==> config.mk <==
export PLATFORM = asap7
export DESIGN_NAME = lu_cache_ctrl
export DESIGN_NICKNAME = d
export VERILOG_FILES = /design/src/rtl/lu_cache_ctrl.sv
export SDC_FILE = /design/constraint.sdc
export NUM_CORES = 1
export LEC_CHECK = 0
export BUFFER_PORTS_ARGS = -buffer_cell BUFx2_ASAP7_75t_R
export CAP_MARGIN = 20
export CORE_MARGIN = 1.2
export CORE_UTILIZATION = 35
export CORNER = TC
export CTS_CLUSTER_SIZE = 8
export DETAILED_ROUTE_END_ITERATION = 12
export HOLD_SLACK_MARGIN = 12.0
export PLACE_DENSITY = 0.61
export REMOVE_ABC_BUFFERS = 1
export SLEW_MARGIN = 10
export SYNTH_ARGS = -nofsm -noshare
export SYNTH_HDL_FRONTEND = slang
export SYNTH_SLANG_ARGS = --single-unit
==> constraint.sdc <==
# times in ps, capacitances in fF
create_clock -name clk -period 235 [get_ports clk]
set_input_delay 47 -clock clk [delete_from_list [all_inputs] [get_ports clk]]
set_output_delay 47 -clock clk [all_outputs]
set_load 5 [all_outputs]
==> src/rtl/lu_cache_ctrl.sv <==
// Sequencing controller for a move-to-front lookup cache built from memory_cell instances.
// Each request runs IDLE -> LOOKUP -> UPDATE -> RESP and issues at most one array write strobe.
module lu_cache_ctrl #(
  parameter int CELL_SIZE = 8,
  parameter int ADDR_SIZE = 3,
  parameter int CELL_NUM  = 2**ADDR_SIZE
) (
  input  logic                 clk,
  input  logic                 reset,
  input  logic                 flush,
  input  logic                 req_valid,
  output logic                 req_ready,
  input  logic [CELL_SIZE-1:0] req_data,
  output logic                 resp_valid,
  input  logic                 resp_ready,
  output logic                 resp_hit,
  output logic [ADDR_SIZE-1:0] resp_addr,
  output logic                 resp_evict,
  output logic [CELL_SIZE-1:0] arr_check_data,
  output logic [CELL_SIZE-1:0] arr_front_data,
  output logic [ADDR_SIZE-1:0] arr_input_addr,
  output logic                 arr_wen,
  input  logic [CELL_NUM-1:0]  arr_eq
);

  typedef enum logic [1:0] {IDLE, LOOKUP, UPDATE, RESP} state_t;

  localparam logic [ADDR_SIZE:0]   FILL_FULL = (ADDR_SIZE+1)'(CELL_NUM);
  localparam logic [ADDR_SIZE-1:0] LAST_IDX  = ADDR_SIZE'(CELL_NUM-1);

  state_t                 state;
  logic [CELL_SIZE-1:0]   key;
  logic [ADDR_SIZE:0]     fill;
  logic                   hit_q;
  logic                   full_q;
  logic [ADDR_SIZE-1:0]   hit_idx_q;

  logic [CELL_NUM-1:0]    valid_mask;
  logic [CELL_NUM-1:0]    masked_eq;
  logic                   hit_c;
  logic                   full_c;
  logic [ADDR_SIZE-1:0]   hit_idx_c;

  function automatic logic [ADDR_SIZE-1:0] lowest_set(input logic [CELL_NUM-1:0] v);
    lowest_set = '0;
    for (int i = CELL_NUM-1; i >= 0; i--)
      if (v[i]) lowest_set = ADDR_SIZE'(i);
  endfunction

  assign req_ready = (state == IDLE) && !flush;

  // Cells at or beyond the fill level still hold stale or reset contents and must never match.
  always_comb begin
    valid_mask = '0;
    for (int i = 0; i < CELL_NUM; i++)
      valid_mask[i] = ((ADDR_SIZE+1)'(i) < fill);
  end

  assign masked_eq = arr_eq & valid_mask;
  assign hit_c     = |masked_eq;
  assign hit_idx_c = lowest_set(masked_eq);
  assign full_c    = (fill == FILL_FULL);

  always_ff @(posedge clk or negedge reset) begin
    if (!reset) begin
      state          <= IDLE;
      key            <= '0;
      fill           <= '0;
      hit_q          <= 1'b0;
      full_q         <= 1'b0;
      hit_idx_q      <= '0;
      resp_valid     <= 1'b0;
      resp_hit       <= 1'b0;
      resp_addr      <= '0;
      resp_evict     <= 1'b0;
      arr_check_data <= '0;
      arr_front_data <= '0;
      arr_input_addr <= '0;
      arr_wen        <= 1'b0;
    end else begin
      case (state)
        // IDLE: flush wins over a pending request
        IDLE: begin
          if (flush) begin
            fill <= '0;
          end else if (req_valid) begin
            key            <= req_data;
            arr_check_data <= req_data;
            state          <= LOOKUP;
          end
        end
        // LOOKUP: arr_eq is sampled only here; the write strobe is prepared for UPDATE
        LOOKUP: begin
          hit_q          <= hit_c;
          hit_idx_q      <= hit_idx_c;
          full_q         <= full_c;
          arr_front_data <= key;
          arr_wen        <= !(hit_c && (hit_idx_c == '0));
          arr_input_addr <= hit_c ? hit_idx_c : (full_c ? LAST_IDX : fill[ADDR_SIZE-1:0]);
          state          <= UPDATE;
        end
        // UPDATE: array shifts on this edge; response is registered alongside
        UPDATE: begin
          arr_wen    <= 1'b0;
          resp_valid <= 1'b1;
          resp_hit   <= hit_q;
          resp_addr  <= hit_q ? hit_idx_q : (full_q ? LAST_IDX : fill[ADDR_SIZE-1:0]);
          resp_evict <= !hit_q && full_q;
          if (!hit_q && !full_q)
            fill <= fill + 1'b1;
          state      <= RESP;
        end
        // RESP: hold payload until the consumer takes it
        RESP: begin
          if (resp_ready) begin
            resp_valid <= 1'b0;
            state      <= IDLE;
          end
        end
        default: state <= IDLE;
      endcase
    end
  end

endmodule

* After elaboration in Yosys (flattened, before gate mapping)
Cells that the tools add are included.
Word-level totals: flip-flop bits (word level) 37, input port bits 21, output and inout bits 27, word-level logic and storage cells 73
Cells by class: add/subtract/negate cells 1, magnitude comparators 8, equality and inequality tests 9, multiplexer cells 22, bitwise gates (word level) 2, reductions and logical operators 18
Operators with widths (count):
- two-way mux 3 bit | 12
- less-than comparator 3 x 4 -> 1 bit (first input constant) | 4
- inequality test 2 bit (second input constant) | 5
- AND reduction 3 bit | 3
- AND 8 bit | 1
- less-than comparator 1 x 4 -> 1 bit (first input constant) | 2
- less-than comparator 2 x 4 -> 1 bit (first input constant) | 2
- two-way mux 4 bit | 2
- case mux 2 bit (4 select lines) | 1
- case mux 4 bit (2 select lines) | 1
- OR reduction 8 bit | 1
- two-way mux 2 bit | 3
- nonzero test 2 bit | 3
- adder 4 x 1 -> 4 bit (second input constant) | 1
- == test 2 bit (second input constant) | 2
- == test 4 bit (second input constant) | 1
- logical AND 1 bit | 4
- logical NOT 1 bit | 4
- case mux 1 bit (2 select lines) | 2
- logical NOT 3 bit | 1
- == test 2 x 1 -> 1 bit (second input constant) | 1
- logical NOT 2 bit | 1
- AND reduction 2 bit | 1
- two-way mux 1 bit | 1
- NOT 1 bit | 1

* Depth between registers and ports, before layout
Gate-level depths: netlist of run 1.
depth after elaboration 14, gate-level depth with buffers 6, depth with buffers taken out 5

* Worst setup path after synthesis of run 1
OpenSTA, ideal clock, no wires.
path type register to register, start register fill[3], end register arr_input_addr[2], library setup time 28.6 ps, data arrival time 219.6 ps, data required time 206.4 ps, setup slack -13.2 ps, stages on the path, launching flop included 7, path buffers 1, period minus slack after synthesis 248.2 ps, cell sequence DFFASRHQNx1 BUFx4f NAND2x1 OAI21x1 OA211x2 OA211x2 OAI22x1
On the way: cells in the longest elaborated chain, start to end 11, elaborated cells between the ends (all ways) 21, those cells by class 8 x order compare; 1 x eq/ne; 10 x mux; 1 x bitwise; 1 x reduce/logical
RTL lines:
- from (decl) | RTL line 33 | logic [ADDR_SIZE:0] fill;
- from (signal assigned) | RTL line 110 | fill <= fill + 1'b1;
- less-than comparator 3 x 4 -> 1 bit | RTL line 56 | valid_mask[i] = ((ADDR_SIZE+1)'(i) < fill);
- AND 8 bit | RTL line 59 | assign masked_eq = arr_eq & valid_mask;
- two-way mux 3 bit (8 in series) | RTL line 47 | if (v[i]) lowest_set = ADDR_SIZE'(i);
- two-way mux 3 bit * | RTL line 99 | arr_input_addr <= hit_c ? hit_idx_c : (full_c ? LAST_IDX : fill[ADDR_SIZE-1:0]);
- to (signal assigned) | RTL line 99
- to (decl) | RTL line 21 | output logic [ADDR_SIZE-1:0] arr_input_addr,
Every way passes the cells marked *; elsewhere a longest branch is shown, timed or not. A chain may end at the register's enable or synchronous reset.

* Worst setup path in the final report of run 1
start register fill[2], end register arr_input_addr[0]
Same word-level chain as after synthesis.

==> run summary, run 1 <==
The run finished, with violations left. The checks that failed: negative setup slack. Combinational family with the most area after synthesis: compound AO/OA/AOI/OAI gates. Critical path capture point type: a flop. The final design area excluding fillers was 40.6 um2. For this design, the slowest cell found on the critical path is DFFASRHQNx1_ASAP7_75t_R.

After detailed routing, the average wire length per cell comes to 1.51 um. The synthesized netlist devotes 24.0% of its cell area to compound gates. Setup violations remaining at the end of the flow were counted as 8. The run gives 33 as the number of placement rows.

Entering global routing, the biggest net connects 38 pins. The synthesized netlist occupies a cell area of 29.0 um2. The logs give 37 for the CTS sink count and 5.90% for the global-route total usage across every layer. The static leakage came out at 30.1 nW. Clock tree synthesis inserted a total of 5 buffers. TritonCTS built the clock tree. Of the total synthesized cell area, the portion taken by AND, OR, NAND and NOR gates is 17.4%.

The number of I/O port buffers came out at 47. The count of TritonRoute iterations in the first routing pass was 2. For the latest clock arrival within the worst-skew pair, the log shows 53 ps. Among cell families on the critical path, the largest total delay comes from compound AO/OA/AOI/OAI gates.

The proportion of netlist area held by the largest area contributor is 48.3%, and the overall die height is 11.5 um. The max-cap violation count is 0, and the number of failing hold endpoints at the final stage is 0. The first-pass GRT wire length came out at 1030 um. Start-to-end type of the worst setup path: reg2reg.

The final worst slack came out at -15.0 ps. The maximum clock frequency came out at 4000 MHz. The logs give -16.5 ps for the worst-case setup slack after placement and -48.7 ps for the final total negative setup slack. The starting density of the core is 36.1%. The root buffer cell chosen for the clock tree is BUFx2_ASAP7_75t_R. STA puts the critical path data required time at 283 ps. The worst register-to-register path begins at fill[2]. Summing internal, switching and leakage power gives 1.20 mW.

Sequential elements use 48.3% of the synthesized area. Post-route fraction of the period consumed by the critical path: 106%. The signal on the critical path passes through NAND2x1 -> BUFx6f -> OAI21x1 -> OA211x2 -> AND2x4 -> AO221x2. After clock tree synthesis, the clock-pin slew on the worst setup and hold paths is 35 ps. The repair_antennas step left the layout with diodes totalling 0. Routability-driven placement finished with a final weighted congestion of 0.556. In this design, the stage delay of the slowest critical-path cell is 82 ps.

The fraction of final layout cells with drive strength greater than 1 was 41.2%. Tracing the worst setup path back leads to its startpoint at fill[2]. The count of nets left with antenna violations once routing finished came out at 0. The filler cells instantiated in the layout total 440. STA classifies the critical path startpoint as a flop.

Counting every instance in the synthesized netlist gives 209. Measured along the x axis, the die boundary spans 11.5 um. Yosys attributes the largest share of cell area to DFFASRHQNx1_ASAP7_75t_R 48%, AO21x1_ASAP7_75t_R 6.3%, INVx1_ASAP7_75t_R 5.9%. The total area inside the core boundary comes to 80.4 um2.

The top cell types in the final layout, fill and taps aside, are 61 x BUFx2_ASAP7_75t_R, 37 x INVx1_ASAP7_75t_R, 37 x DFFASRHQNx1_ASAP7_75t_R, 37 x TIEHIx1_ASAP7_75t_R, 36 x BUFx3_ASAP7_75t_R. Most common cell after layout, fill and taps aside: BUFx2_ASAP7_75t_R. The tools report the setup skew after layout as 4.95 ps. The floorplan step defined a die boundary enclosing 132 um2. Summing over every cut layer, the via total after detailed routing is 2288. The worst hold path belongs to the class in2async.

The synthesized-area fraction occupied by adder cells works out to 0%. The placed cell area is 37.6 um2. Summed over all layers, the global routing overflow is 0. The count of final max-slew check failures is 0, and the final wirelength is 615 um. The synthesized design contains 37 register bits. The number of buffer and inverter instances along the worst setup path was 1. Of all cell types, the one taking the most synthesized area is DFFASRHQNx1_ASAP7_75t_R. The worst slew slack as a fraction of its limit is 50.2%, and the count of cell types in the netlist is 32.

Clock period minus worst slack: 250 ps. Compared with the post-synthesis result, the final layout area differs by 39.9%. In this run the mean area of a mapped cell was 0.139 um2. Dividing total power by cell area gives a power density of 29600 mW/mm2.

The run gives 1 as the number of warnings issued by yosys. In this run the count of I/O pins placed on the die edge is 48. The run gives 50.5% as the core utilization of the finished layout.

The peak supply drop was 0.00715 V; the arrival time of the worst setup path was 299 ps. The parity-gate share of the synthesized area counting xor and xnor cells is 0.553%. After detailed routing, the number of remaining DRC violations is 0. For the pin with the worst max-slew slack, the measured transition is 159 ps. After the first detailed-routing iteration, the DRC count stood at 33. The H-tree was split into 2 levels. Setup repair after global routing could not meet its margin everywhere.

The worst-path maximum fanout was 5; the vias per cell was 5.64. For the maximum count of clock buffers along a single path, the log shows 2. The half-perimeter wire length after detailed placement was 473 um; the number of global-route vias before repair was 2249. The number of nets in the layout is 360.
report_power, final:
group | internal [mW] | total (mW) | switching, mW
logic | 0.349 | 0.753 | 0.404
clock network | 0.0418 | 0.103 | 0.0617
registers | 0.297 | 0.346 | 0.0483
total | 0.688 | 1.20 | 0.514
cells in the mapped netlist:
master / n
AND2x2_ASAP7_75t_R: 6
AND2x4_ASAP7_75t_R: 1
AND3x1_ASAP7_75t_R: 5
AND4x1_ASAP7_75t_R: 3
AND4x2_ASAP7_75t_R: 1
AO21x1_ASAP7_75t_R: 21
AO21x2_ASAP7_75t_R: 1
AO221x1_ASAP7_75t_R: 1
AO221x2_ASAP7_75t_R: 1
AO22x1_ASAP7_75t_R: 1
AO32x1_ASAP7_75t_R: 3
AOI211x1_ASAP7_75t_R: 2
AOI21x1_ASAP7_75t_R: 7
AOI22x1_ASAP7_75t_R: 1
BUFx2_ASAP7_75t_R: 5
BUFx3_ASAP7_75t_R: 1
BUFx4f_ASAP7_75t_R: 1
BUFx6f_ASAP7_75t_R: 3
DFFASRHQNx1_ASAP7_75t_R: 37
INVx1_ASAP7_75t_R: 39
INVx2_ASAP7_75t_R: 1
NAND2x1_ASAP7_75t_R: 13
NOR2x1_ASAP7_75t_R: 12
OA211x2_ASAP7_75t_R: 4
OA21x2_ASAP7_75t_R: 12
OAI21x1_ASAP7_75t_R: 8
OAI22x1_ASAP7_75t_R: 2
OR2x2_ASAP7_75t_R: 1
OR3x1_ASAP7_75t_R: 12
OR4x1_ASAP7_75t_R: 2
TIEHIx1_ASAP7_75t_R: 1
XOR2x2_ASAP7_75t_R: 1
state kept, by name (all words and copies together) (netlist names):
name and cells:
arr_input_addr 3, resp_evict 1, resp_hit 1, key 8, resp_addr 3, hit_idx_q 3, hit_q 1, resp_valid 1
state 2, arr_wen 1, arr_front_data 8, fill 4, full_q 1
area by class of cell:
cell class | instances | area, um2 | area share [%]
Clock inverter | 1 | 0.0729 | 0.180
Inverter | 40 | 1.79 | 4.42
Tap cell | 66 | 1.92 | 4.74
Sequential cell | 37 | 14.0 | 34.6
Tie cell | 37 | 1.62 | 3.99
Timing Repair Buffer | 97 | 8.00 | 19.7
Clock buffer | 7 | 0.612 | 1.51
Multi-Input combinational cell | 121 | 12.5 | 30.9
per-layer routing:
metal / vias to the layer above / part of all wire [%] / wire, um / track usage [%]
M1: 911 / - / - / -
M6: 0 / 0 / 0 / 0
M7: - / 0 / 0 / 0
M3: 119 / 50 / 305 / 12.1
M4: 42 / 6.8 / 42 / 1.43
M5: 0 / 6.2 / 38 / 2.89
M2: 1216 / 37 / 229 / 12.4
logic make-up (layout without fill, tap and decap cells):
kind of cell / after synthesis / count (layout)
other cells: 1 / 37
flops: 37 / 37
xor+xnor: 1 / 1
simple gates: 56 / 56
buf+inv: 50 / 145
compound gates: 64 / 64
per-stage QoR:
stage,instances,hold WS (ps)
after floorplan,235,25.8
after global placement,376,56.5
after detailed placement,376,56.9
after CTS,405,19.9
after global routing,406,19.1
final,406,19.1
worst paths after layout:
kind	end	slack, ps	cells past startpoint
worst max-delay path	arr_input_addr[0]	-15	6
max in group asynchronous	arr_front_data[6]	184	1
worst min-delay path	arr_input_addr[2]	19	1
worst max register to register	arr_input_addr[0]	-15	6
min in group clk	arr_wen	23	4
worst min register to register	resp_evict	54	1
repair_timing:
action,in CTS,in global routing
endpoints found under the setup margin,8,15
setup buffers,14,1
hold buffers,9,0
resized for setup,7,5
endpoints found under the hold margin,10,0
pin swaps,9,2
Power figures use the tool's default switching activity.
==> run 2: changes to the inputs <==
--- a/config.mk
+++ b/config.mk
@@ -5,6 +5,7 @@
 export SDC_FILE = /design/constraint.sdc
 export NUM_CORES = 1
 export LEC_CHECK = 0
+export ABC_AREA = 1
 export BUFFER_PORTS_ARGS = -buffer_cell BUFx2_ASAP7_75t_R
 export CAP_MARGIN = 20
 export CORE_MARGIN = 1.2
==> run 2 against run 1 <==
The flow still finishes with violations (negative setup slack); clock power hardly changed; via count shrank 6.5%; clock-buffer cell count did not move; area after synthesis fell by 0.70%; global-route usage decreased by 0.21 points; sequential cell count stayed put; critical path type unchanged; largest power group unchanged.
==> run summary, run 2 <==
The flow ran to the end, but the final reports show violations. The final reports fail on negative setup slack. The number of top-level pins was 48. Placer congestion estimate: 0.485.

For the total clock buffers created by CTS, the log shows 5. The synthesized netlist devotes 0% of its cell area to XOR and XNOR gates. The wire-length estimate of the detail-placed layout is 461 um. Derived from the worst setup path, the maximum achievable clock frequency is 4110 MHz.

Synthesis inferred 37 register bits. The vias per cell was 5.47. TritonCTS built the clock tree.

The number of inserted diodes is 0, and the horizontal die dimension is 11.5 um. Setup skew after layout: 4.83 ps. Setup violations remaining at the end of the flow were counted as 4. The share of synthesized area in the top cell type comes to 48.7%. Counting the fill cells in the layout gives 430. For the final worst slack, the log shows -8.12 ps.

The amount of wire on M3 after detailed routing was 298 um. The highest-delay cell along the critical path is DFFASRHQNx1_ASAP7_75t_R. Number of placement rows: 33. The number of global-route vias before repair came out at 2040. The largest registers in the layout are arr_front_data (8), key (8), fill (4). In this run the critical register-to-register path is captured at hit_q. Summing internal, switching and leakage power gives 1.18 mW.

Global-route total usage across every layer: 5.68%. The worst-case setup slack after placement is -3.73 ps, and the share of the yosys chip area belonging to registers is 48.7%. After synthesis, the largest family of logic cells by area is simple AND/OR/NAND/NOR gates.

The tree is rooted in a BUFx2_ASAP7_75t_R. The logs give 1 for the number of warnings issued by yosys and 279 ps for the arrival time of the worst setup path. The overall die height came out at 11.5 um.

The areal power density over the cells came out at 30000 mW/mm2. Summing all multi-input logic gate instances after layout gives 12.1 um2. Across all register-to-register paths, the minimum setup slack is -8 ps.

Setup repair after global routing could not meet its margin everywhere. Maximum count of clock buffers along a single path: 2. The placed instances occupy a cell area of 36.7 um2.

The logs give 0.00621 V for the peak supply drop and 2 for the count of H-tree levels built during CTS. The run gives 2139 as the via count. Clock-pin slew was measured on the worst setup and hold paths at 35 ps. For this run, the slowest stage of the critical path takes 74 ps. The number of DRC markers after the initial detailed-route iteration is 31. The analysis attributes to cell leakage a power of 28.4 nW.

Actual slew at the worst max-slew pin: 163 ps. After routing the design area is 39.2 um2. Most common cell after layout, fill and taps aside: BUFx2_ASAP7_75t_R. The first-pass GRT wire length was 972 um; the worst-case reg-to-reg path depth was 7.

Among all flip-flop cells after synthesis, the most frequent one is DFFASRHQNx1_ASAP7_75t_R. The area growth from synthesis to layout is 36.1%. The count of final max-slew check failures came out at 0. Wires add up to 606 um.

The required time of the critical path came out at 271 ps. The capture point of the critical path is hit_q. At the later pin of the worst-skew pair, clock insertion delay measures 52 ps. The tools report the max-cap violation count as 0. Dominant cell type by area after synthesis: DFFASRHQNx1_ASAP7_75t_R. In this run the worst setup path begins at fill[2]. For this run the aggregate overflow at the end of global routing stands at 0. The worst setup path is captured at a flop.

The number of failing hold endpoints at the final stage came out at 0. By startpoint and endpoint, the worst setup path is classified as reg2reg. Before antenna repair, the detailed router went through 3 iterations. The synthesized netlist occupies a cell area of 28.8 um2. The post-route M2 wirelength was 244 um; the fraction of final layout cells with drive strength greater than 1 was 34.8%. After synthesis, the mean cell area works out to 0.137 um2. By count the netlist is led by 43 x INVx1_ASAP7_75t_R, 37 x DFFASRHQNx1_ASAP7_75t_R, 22 x AO21x1_ASAP7_75t_R. Summing the areas of all fa, ha and maj instances in the mapped netlist gives 0% of the synthesized area. The tools report the number of remaining DRC errors as 0.

The area fraction in and, or, nand and nor cells after synthesis came out at 21.8%. The placeable core region came out at 80.4 um2. For this run, the post-layout net count is 346. Startpoint of the worst-slack reg-to-reg timing path: fill[2].

The M4 layer wire length in the routed design was 48 um; the CTS sink count was 37. The initial utilization of the core area, before any placement, comes to 35.9%. The run gives 132 um2 as the die area. The tightest min-delay check is of the in2reg type. The clock period minus worst slack was 243 ps. Of the available clock period, the critical path in the final layout requires 103%. Among all cell types in the netlist, the one instantiated most often is INVx1_ASAP7_75t_R. In this run the remaining antenna-violating nets after routing total 0.

Entering global routing, the biggest net connects 38 pins. Registers take 14.0 um2. Synthesis instantiated 25 different standard cells from the library.

After synthesis, the cell types taking the most area are DFFASRHQNx1_ASAP7_75t_R 49%, AO21x1_ASAP7_75t_R 6.7%, INVx1_ASAP7_75t_R 6.5%. The worst-path maximum fanout is 4. Traced cell by cell, the critical path runs through BUFx6f -> NAND2x2 -> OAI21x1 -> NAND3x1 -> NOR2x1 -> NAND2x1 -> OA21x2.

The tools report the critical path launch point type as a flop. The cell count after synthesis came out at 210. Dividing the detail-routed wire length by the instance count gives 1.55 um. Leaving out fill and tap cells, the most frequent cells in the layout are 52 x BUFx2_ASAP7_75t_R, 42 x INVx1_ASAP7_75t_R, 37 x DFFASRHQNx1_ASAP7_75t_R, 37 x TIEHIx1_ASAP7_75t_R, 29 x BUFx3_ASAP7_75t_R. For this run, asynchronously set or reset flops after synthesis account for 100%.

The worst slew slack as a fraction of its limit is 49.1%, and the compound-cell area share of the yosys netlist is 19.0%. The number of I/O port buffers works out to 47.
run 2: cell count changes after synthesis, moves of 4 or more:
cell,change
AND3x1_ASAP7_75t_R,+10
OA21x2_ASAP7_75t_R,-8
OR3x1_ASAP7_75t_R,-7
NOR2x1_ASAP7_75t_R,+5
INVx1_ASAP7_75t_R,+4
NAND3x1_ASAP7_75t_R,+4
run 2: critical path, delay by kind of cell, from the launching register on:
kind            cells  cell delay (ps)
flops               1               74
simple gates        4               81
compound gates      2               42
buf+inv             1               28
run 2: repair_timing:
action	in CTS	in global routing
hold endpoints to repair	0	0
hold buffers	0	0
endpoints found under the setup margin	5	10
pin swaps	6	4
gates resized for setup	5	9
setup buffers	8	7
run 2: cell type report:
type | instances | area share [%]
inverter | 47 | 5.50
tap | 66 | 4.91
timing repair buffer | 81 | 17.3
clock buffer | 7 | 1.56
tie | 37 | 4.13
sequential | 37 | 35.8
multi-input combinational | 116 | 30.9
run 2: power breakdown:
part	leakage, nW	total (mW)	switching [mW]	internal [mW]
logic	21.6	0.739	0.419	0.320
registers	6.18	0.338	0.0472	0.291
clock network	0.648	0.0996	0.0595	0.0401
total	28.4	1.18	0.526	0.651
run 2: logic make-up (layout without fill, tap and decap cells):
| kind of cell | after synthesis | count (layout) |
|---|---|---|
| and+or+nand+nor | 65 | 65 |
| AOI/OAI and AO/OA | 51 | 51 |
| buffers and inverters | 56 | 135 |
| other | 1 | 37 |
| DFF | 37 | 37 |
run 2: worst min path at each step:
stage | start | to | slack, ps | depth (start not counted)
floorplan | reset | arr_front_data[0] | 26 | 0
global route | resp_ready | resp_valid | 12 | 3
CTS | resp_ready | resp_valid | 15 | 3
detailed placement | hit_idx_q[0] | hit_idx_q[0] | 58 | 1
finish | resp_ready | resp_valid | 15 | 3
global placement | hit_idx_q[0] | hit_idx_q[0] | 57 | 1
run 2: per-stage QoR:
stage / hold slack [ps] / cells / util, % / TNS (ps)
after detailed placement: 57.9 / 369 / 45.7 / -7.42
final: 14.5 / 391 / 48.8 / -14.6
after floorplan: 25.8 / 237 / - / -292
after global placement: 57.3 / 369 / 45.7 / -1.24
after CTS: 14.6 / 384 / 47.6 / -6.04
after global routing: 11.9 / 391 / 48.8 / -68.2
run 2: per-layer routing:
layer,up-vias,track usage [%],part of all wire (%)
M3,109,11.4,49
M1,847,-,-
M6,0,0,0
M4,21,2.12,7.9
M7,-,0,0
M5,0,1.42,2.5
M2,1162,12.7,40
==> run 3: changes to the inputs <==
--- a/config.mk
+++ b/config.mk
@@ -9,12 +9,12 @@
 export BUFFER_PORTS_ARGS = -buffer_cell BUFx2_ASAP7_75t_R
 export CAP_MARGIN = 20
 export CORE_MARGIN = 1.2
-export CORE_UTILIZATION = 35
+export CORE_UTILIZATION = 45
 export CORNER = TC
 export CTS_CLUSTER_SIZE = 8
 export DETAILED_ROUTE_END_ITERATION = 12
 export HOLD_SLACK_MARGIN = 12.0
-export PLACE_DENSITY = 0.61
+export PLACE_DENSITY = 0.74
 export REMOVE_ABC_BUFFERS = 1
 export SLEW_MARGIN = 10
 export SYNTH_ARGS = -nofsm -noshare
==> run 3 against run 2 <==
Sequential share of layout area hardly changed; critical path depth is 1 higher; clock skew is 0.16 ps lower; largest cell class unchanged; critical path type unchanged; global-route usage is 1.0 points higher; fmax hardly changed; total power is 0.46% lower; via count stayed put; the flow still finishes with violations (negative setup slack); routed wire length is 7.6% lower; combinational power is 2% lower; register-to-register slack hardly changed; worst hold slack better by 0.43 ps; sequential cell count stayed put.
==> run summary, run 3 (synthesis gave the netlist of run 2 again) <==
The flow ran to the end, but the final reports show violations. The checks that failed: negative setup slack. Max-cap violations in this run came to 0. In the detailed route, the total length drawn on M4 is 48 um. The maximum number of pins on one net before global-route repair is 38. No sink is reached through more buffers than the 2 on the longest clock path. The number of inserted diodes was 0; the via count was 2139.

In this run, CTS created clock tree buffers numbering 5. The number of placement rows came out at 29. The half-perimeter wire length after detailed placement is 437 um, and the arrival time of the worst setup path is 279 ps. In the final layout, the share of cells above drive strength 1 is 35.0%.

The final design area excluding fillers is 39.2 um2. In the final layout, the registers with the most flip-flops are arr_front_data (8), key (8), fill (4). The logs give 54 for the number of DRC markers after the initial detailed-route iteration and 3 for the count of TritonRoute iterations in the first routing pass. The die covers 108 um2. The critical path capture point type is a flop. The post-route M2 wirelength came out at 206 um.

For this design, the sink count on the clock tree is 37. Dividing the final minimum period by the clock period gives 103%. The cell sitting at the root of the clock tree is a BUFx2_ASAP7_75t_R. The number of failing hold endpoints at the final stage is 0. The worst-path maximum fanout was 4. The run gives 4.67 ps as the setup skew after layout.

After layout, the minimum clock period comes to 243 ps. Leaving out fill and tap cells, the most frequent cell in the layout is BUFx2_ASAP7_75t_R. Amount of wire on M3 after detailed routing: 275 um.

The tools report the number of remaining DRC errors as 0. The library cells used most frequently in the layout, excluding fill and tap cells, are 51 x BUFx2_ASAP7_75t_R, 43 x INVx1_ASAP7_75t_R, 37 x DFFASRHQNx1_ASAP7_75t_R, 37 x TIEHIx1_ASAP7_75t_R, 29 x BUFx3_ASAP7_75t_R. Net switching is 44.8% of the power. The run gives 0.517 as the placer congestion estimate. In this run the tool buffered the top-level ports with 47 buffer cells. The critical path is of the reg2reg type. Number of global-route vias before repair: 2022.

Class of the tightest hold or removal check: in2reg. The logs give 2 for the count of H-tree levels built during CTS and -8.04 ps for the final worst slack. Measured along the x axis, the die boundary spans 10.4 um. The area growth from synthesis to layout is 36.2%.

Setup violations remaining at the end of the flow were counted as 5. The worst-case setup slack after placement is -4.93 ps. The number of nets in the layout came out at 346. The actual slew at the worst max-slew pin was 162 ps. The die is 10.4 um tall. In the global route stage, overall resource usage came out at 6.70%. The worst slew slack as a fraction of its limit was 49.3%; the latest clock arrival within the worst-skew pair was 52 ps. The worst-case IR drop observed on VDD is 0.00636 V. For this design the ratio of total power to cell area is 29800 mW/mm2. For this design the total switching power over the nets is 0.525 mW. The clock network accounts for 9.1% of the total power.

For the final routed database, the setup TNS stands at -14.9 ps. The tools report the placeable core region as 62.2 um2. The CTS clock-pin slew for the worst setup and hold paths was 35 ps; the static leakage was 29.1 nW.

Total congestion overflow: 0. Buffers inserted to repair hold after CTS numbered 0. Cell internal power was estimated by the tool at 0.646 mW. The initial utilization of the core area, before any placement, comes to 46.4%. The placed cell area is 36.6 um2. TritonCTS built the clock tree. The sequential fraction of design power was 29.0%; the count of final max-slew check failures was 0.

Setup repair after global routing could not meet its margin everywhere. STA classifies the critical path startpoint as a flop. The number of top-level pins was 48. For the worst setup path, the data required time is 271 ps. The first global-routing pass estimated 950 um of wire. After detailed routing, the number of vias per cell comes to 5.57.

Measured on the finished design, the core utilization comes to 63.1%. For this run, the top clock speed supported by timing is 4110 MHz. Once detail routing completed, the nets flagged for antenna violations numbered 0. The tools report the flop-to-flop setup slack as -8 ps.

Wires add up to 560 um. Combinational logic burns 61.9% of the power. The wire length per cell was 1.46 um.
-- run 3: final timing paths --
path,from,endpoint,depth (start not counted)
max,fill[0],arr_input_addr[1],8
min reg2reg,hit_idx_q[0],hit_idx_q[0],1
min,resp_ready,resp_valid,3
min in group asynchronous,reset,arr_front_data[3],1
max in group asynchronous,reset,hit_q,1
max reg2reg,fill[0],arr_input_addr[1],8
-- run 3: what timing repair did --
item / in CTS / in global routing
pin swaps: 11 / 7
gates resized for setup: 8 / 3
setup buffers: 5 / 10
gates cloned: 0 / 0
endpoints found under the setup margin: 11 / 10
-- run 3: area by class of cell --
type,count,area [um2]
clock buffers,6,0.569
clock inverters,2,0.146
flip-flops and latches,37,14.0
inverters,47,2.14
repair buffers,81,6.82
fillers,319,22.9
tie cells,37,1.62
well taps,58,1.69
multi-input cells,116,12.2
-- run 3: critical path, stage by stage, from the launching register on --
cell and delay [ps]:
DFFASRHQNx1_ASAP7_75t_R 80, BUFx6f_ASAP7_75t_R 27, NAND3x2_ASAP7_75t_R 9, NAND2x1_ASAP7_75t_R 15, NAND2x1_ASAP7_75t_R 15, NOR2x1_ASAP7_75t_R 24
NAND2x1_ASAP7_75t_R 15, OR2x2_ASAP7_75t_R 28, NAND2x2_ASAP7_75t_R 12
-- run 3: metrics by stage --
| step | total power, mW | instances | hold WS, ps |
|---|---|---|---|
| 3_5_place_dp | 1.02 | 361 | 57.5 |
| 6_report | 1.17 | 384 | 15.0 |
| 3_3_place_gp | 1.01 | 361 | 56.6 |
| 5_1_grt | 1.22 | 384 | 12.8 |
| 4_1_cts | 1.15 | 374 | 13.9 |
| 2_1_floorplan | 0.827 | 237 | 25.8 |
-- run 3: per-layer routing --
metal  up-vias  track usage [%]  part of all wire (%)
M3         120             13.0                    49
M5           0             2.48                   5.2
M6           0                0                     0
M4          35             2.06                   8.6
M7           -                0                     0
M1         847                -                     -
M2        1137             15.3                    37
-- run 3: power groups by stage --
| stage | combinational (mW) | sequential (mW) | clock (mW) |
|---|---|---|---|
| 2_1_floorplan | 0.463 | 0.363 | 0 |
| 5_1_grt | 0.764 | 0.345 | 0.113 |
| 6_report | 0.725 | 0.339 | 0.106 |
| 3_3_place_gp | 0.661 | 0.353 | 0 |
| 4_1_cts | 0.702 | 0.339 | 0.108 |
| 3_5_place_dp | 0.665 | 0.355 | 0 |
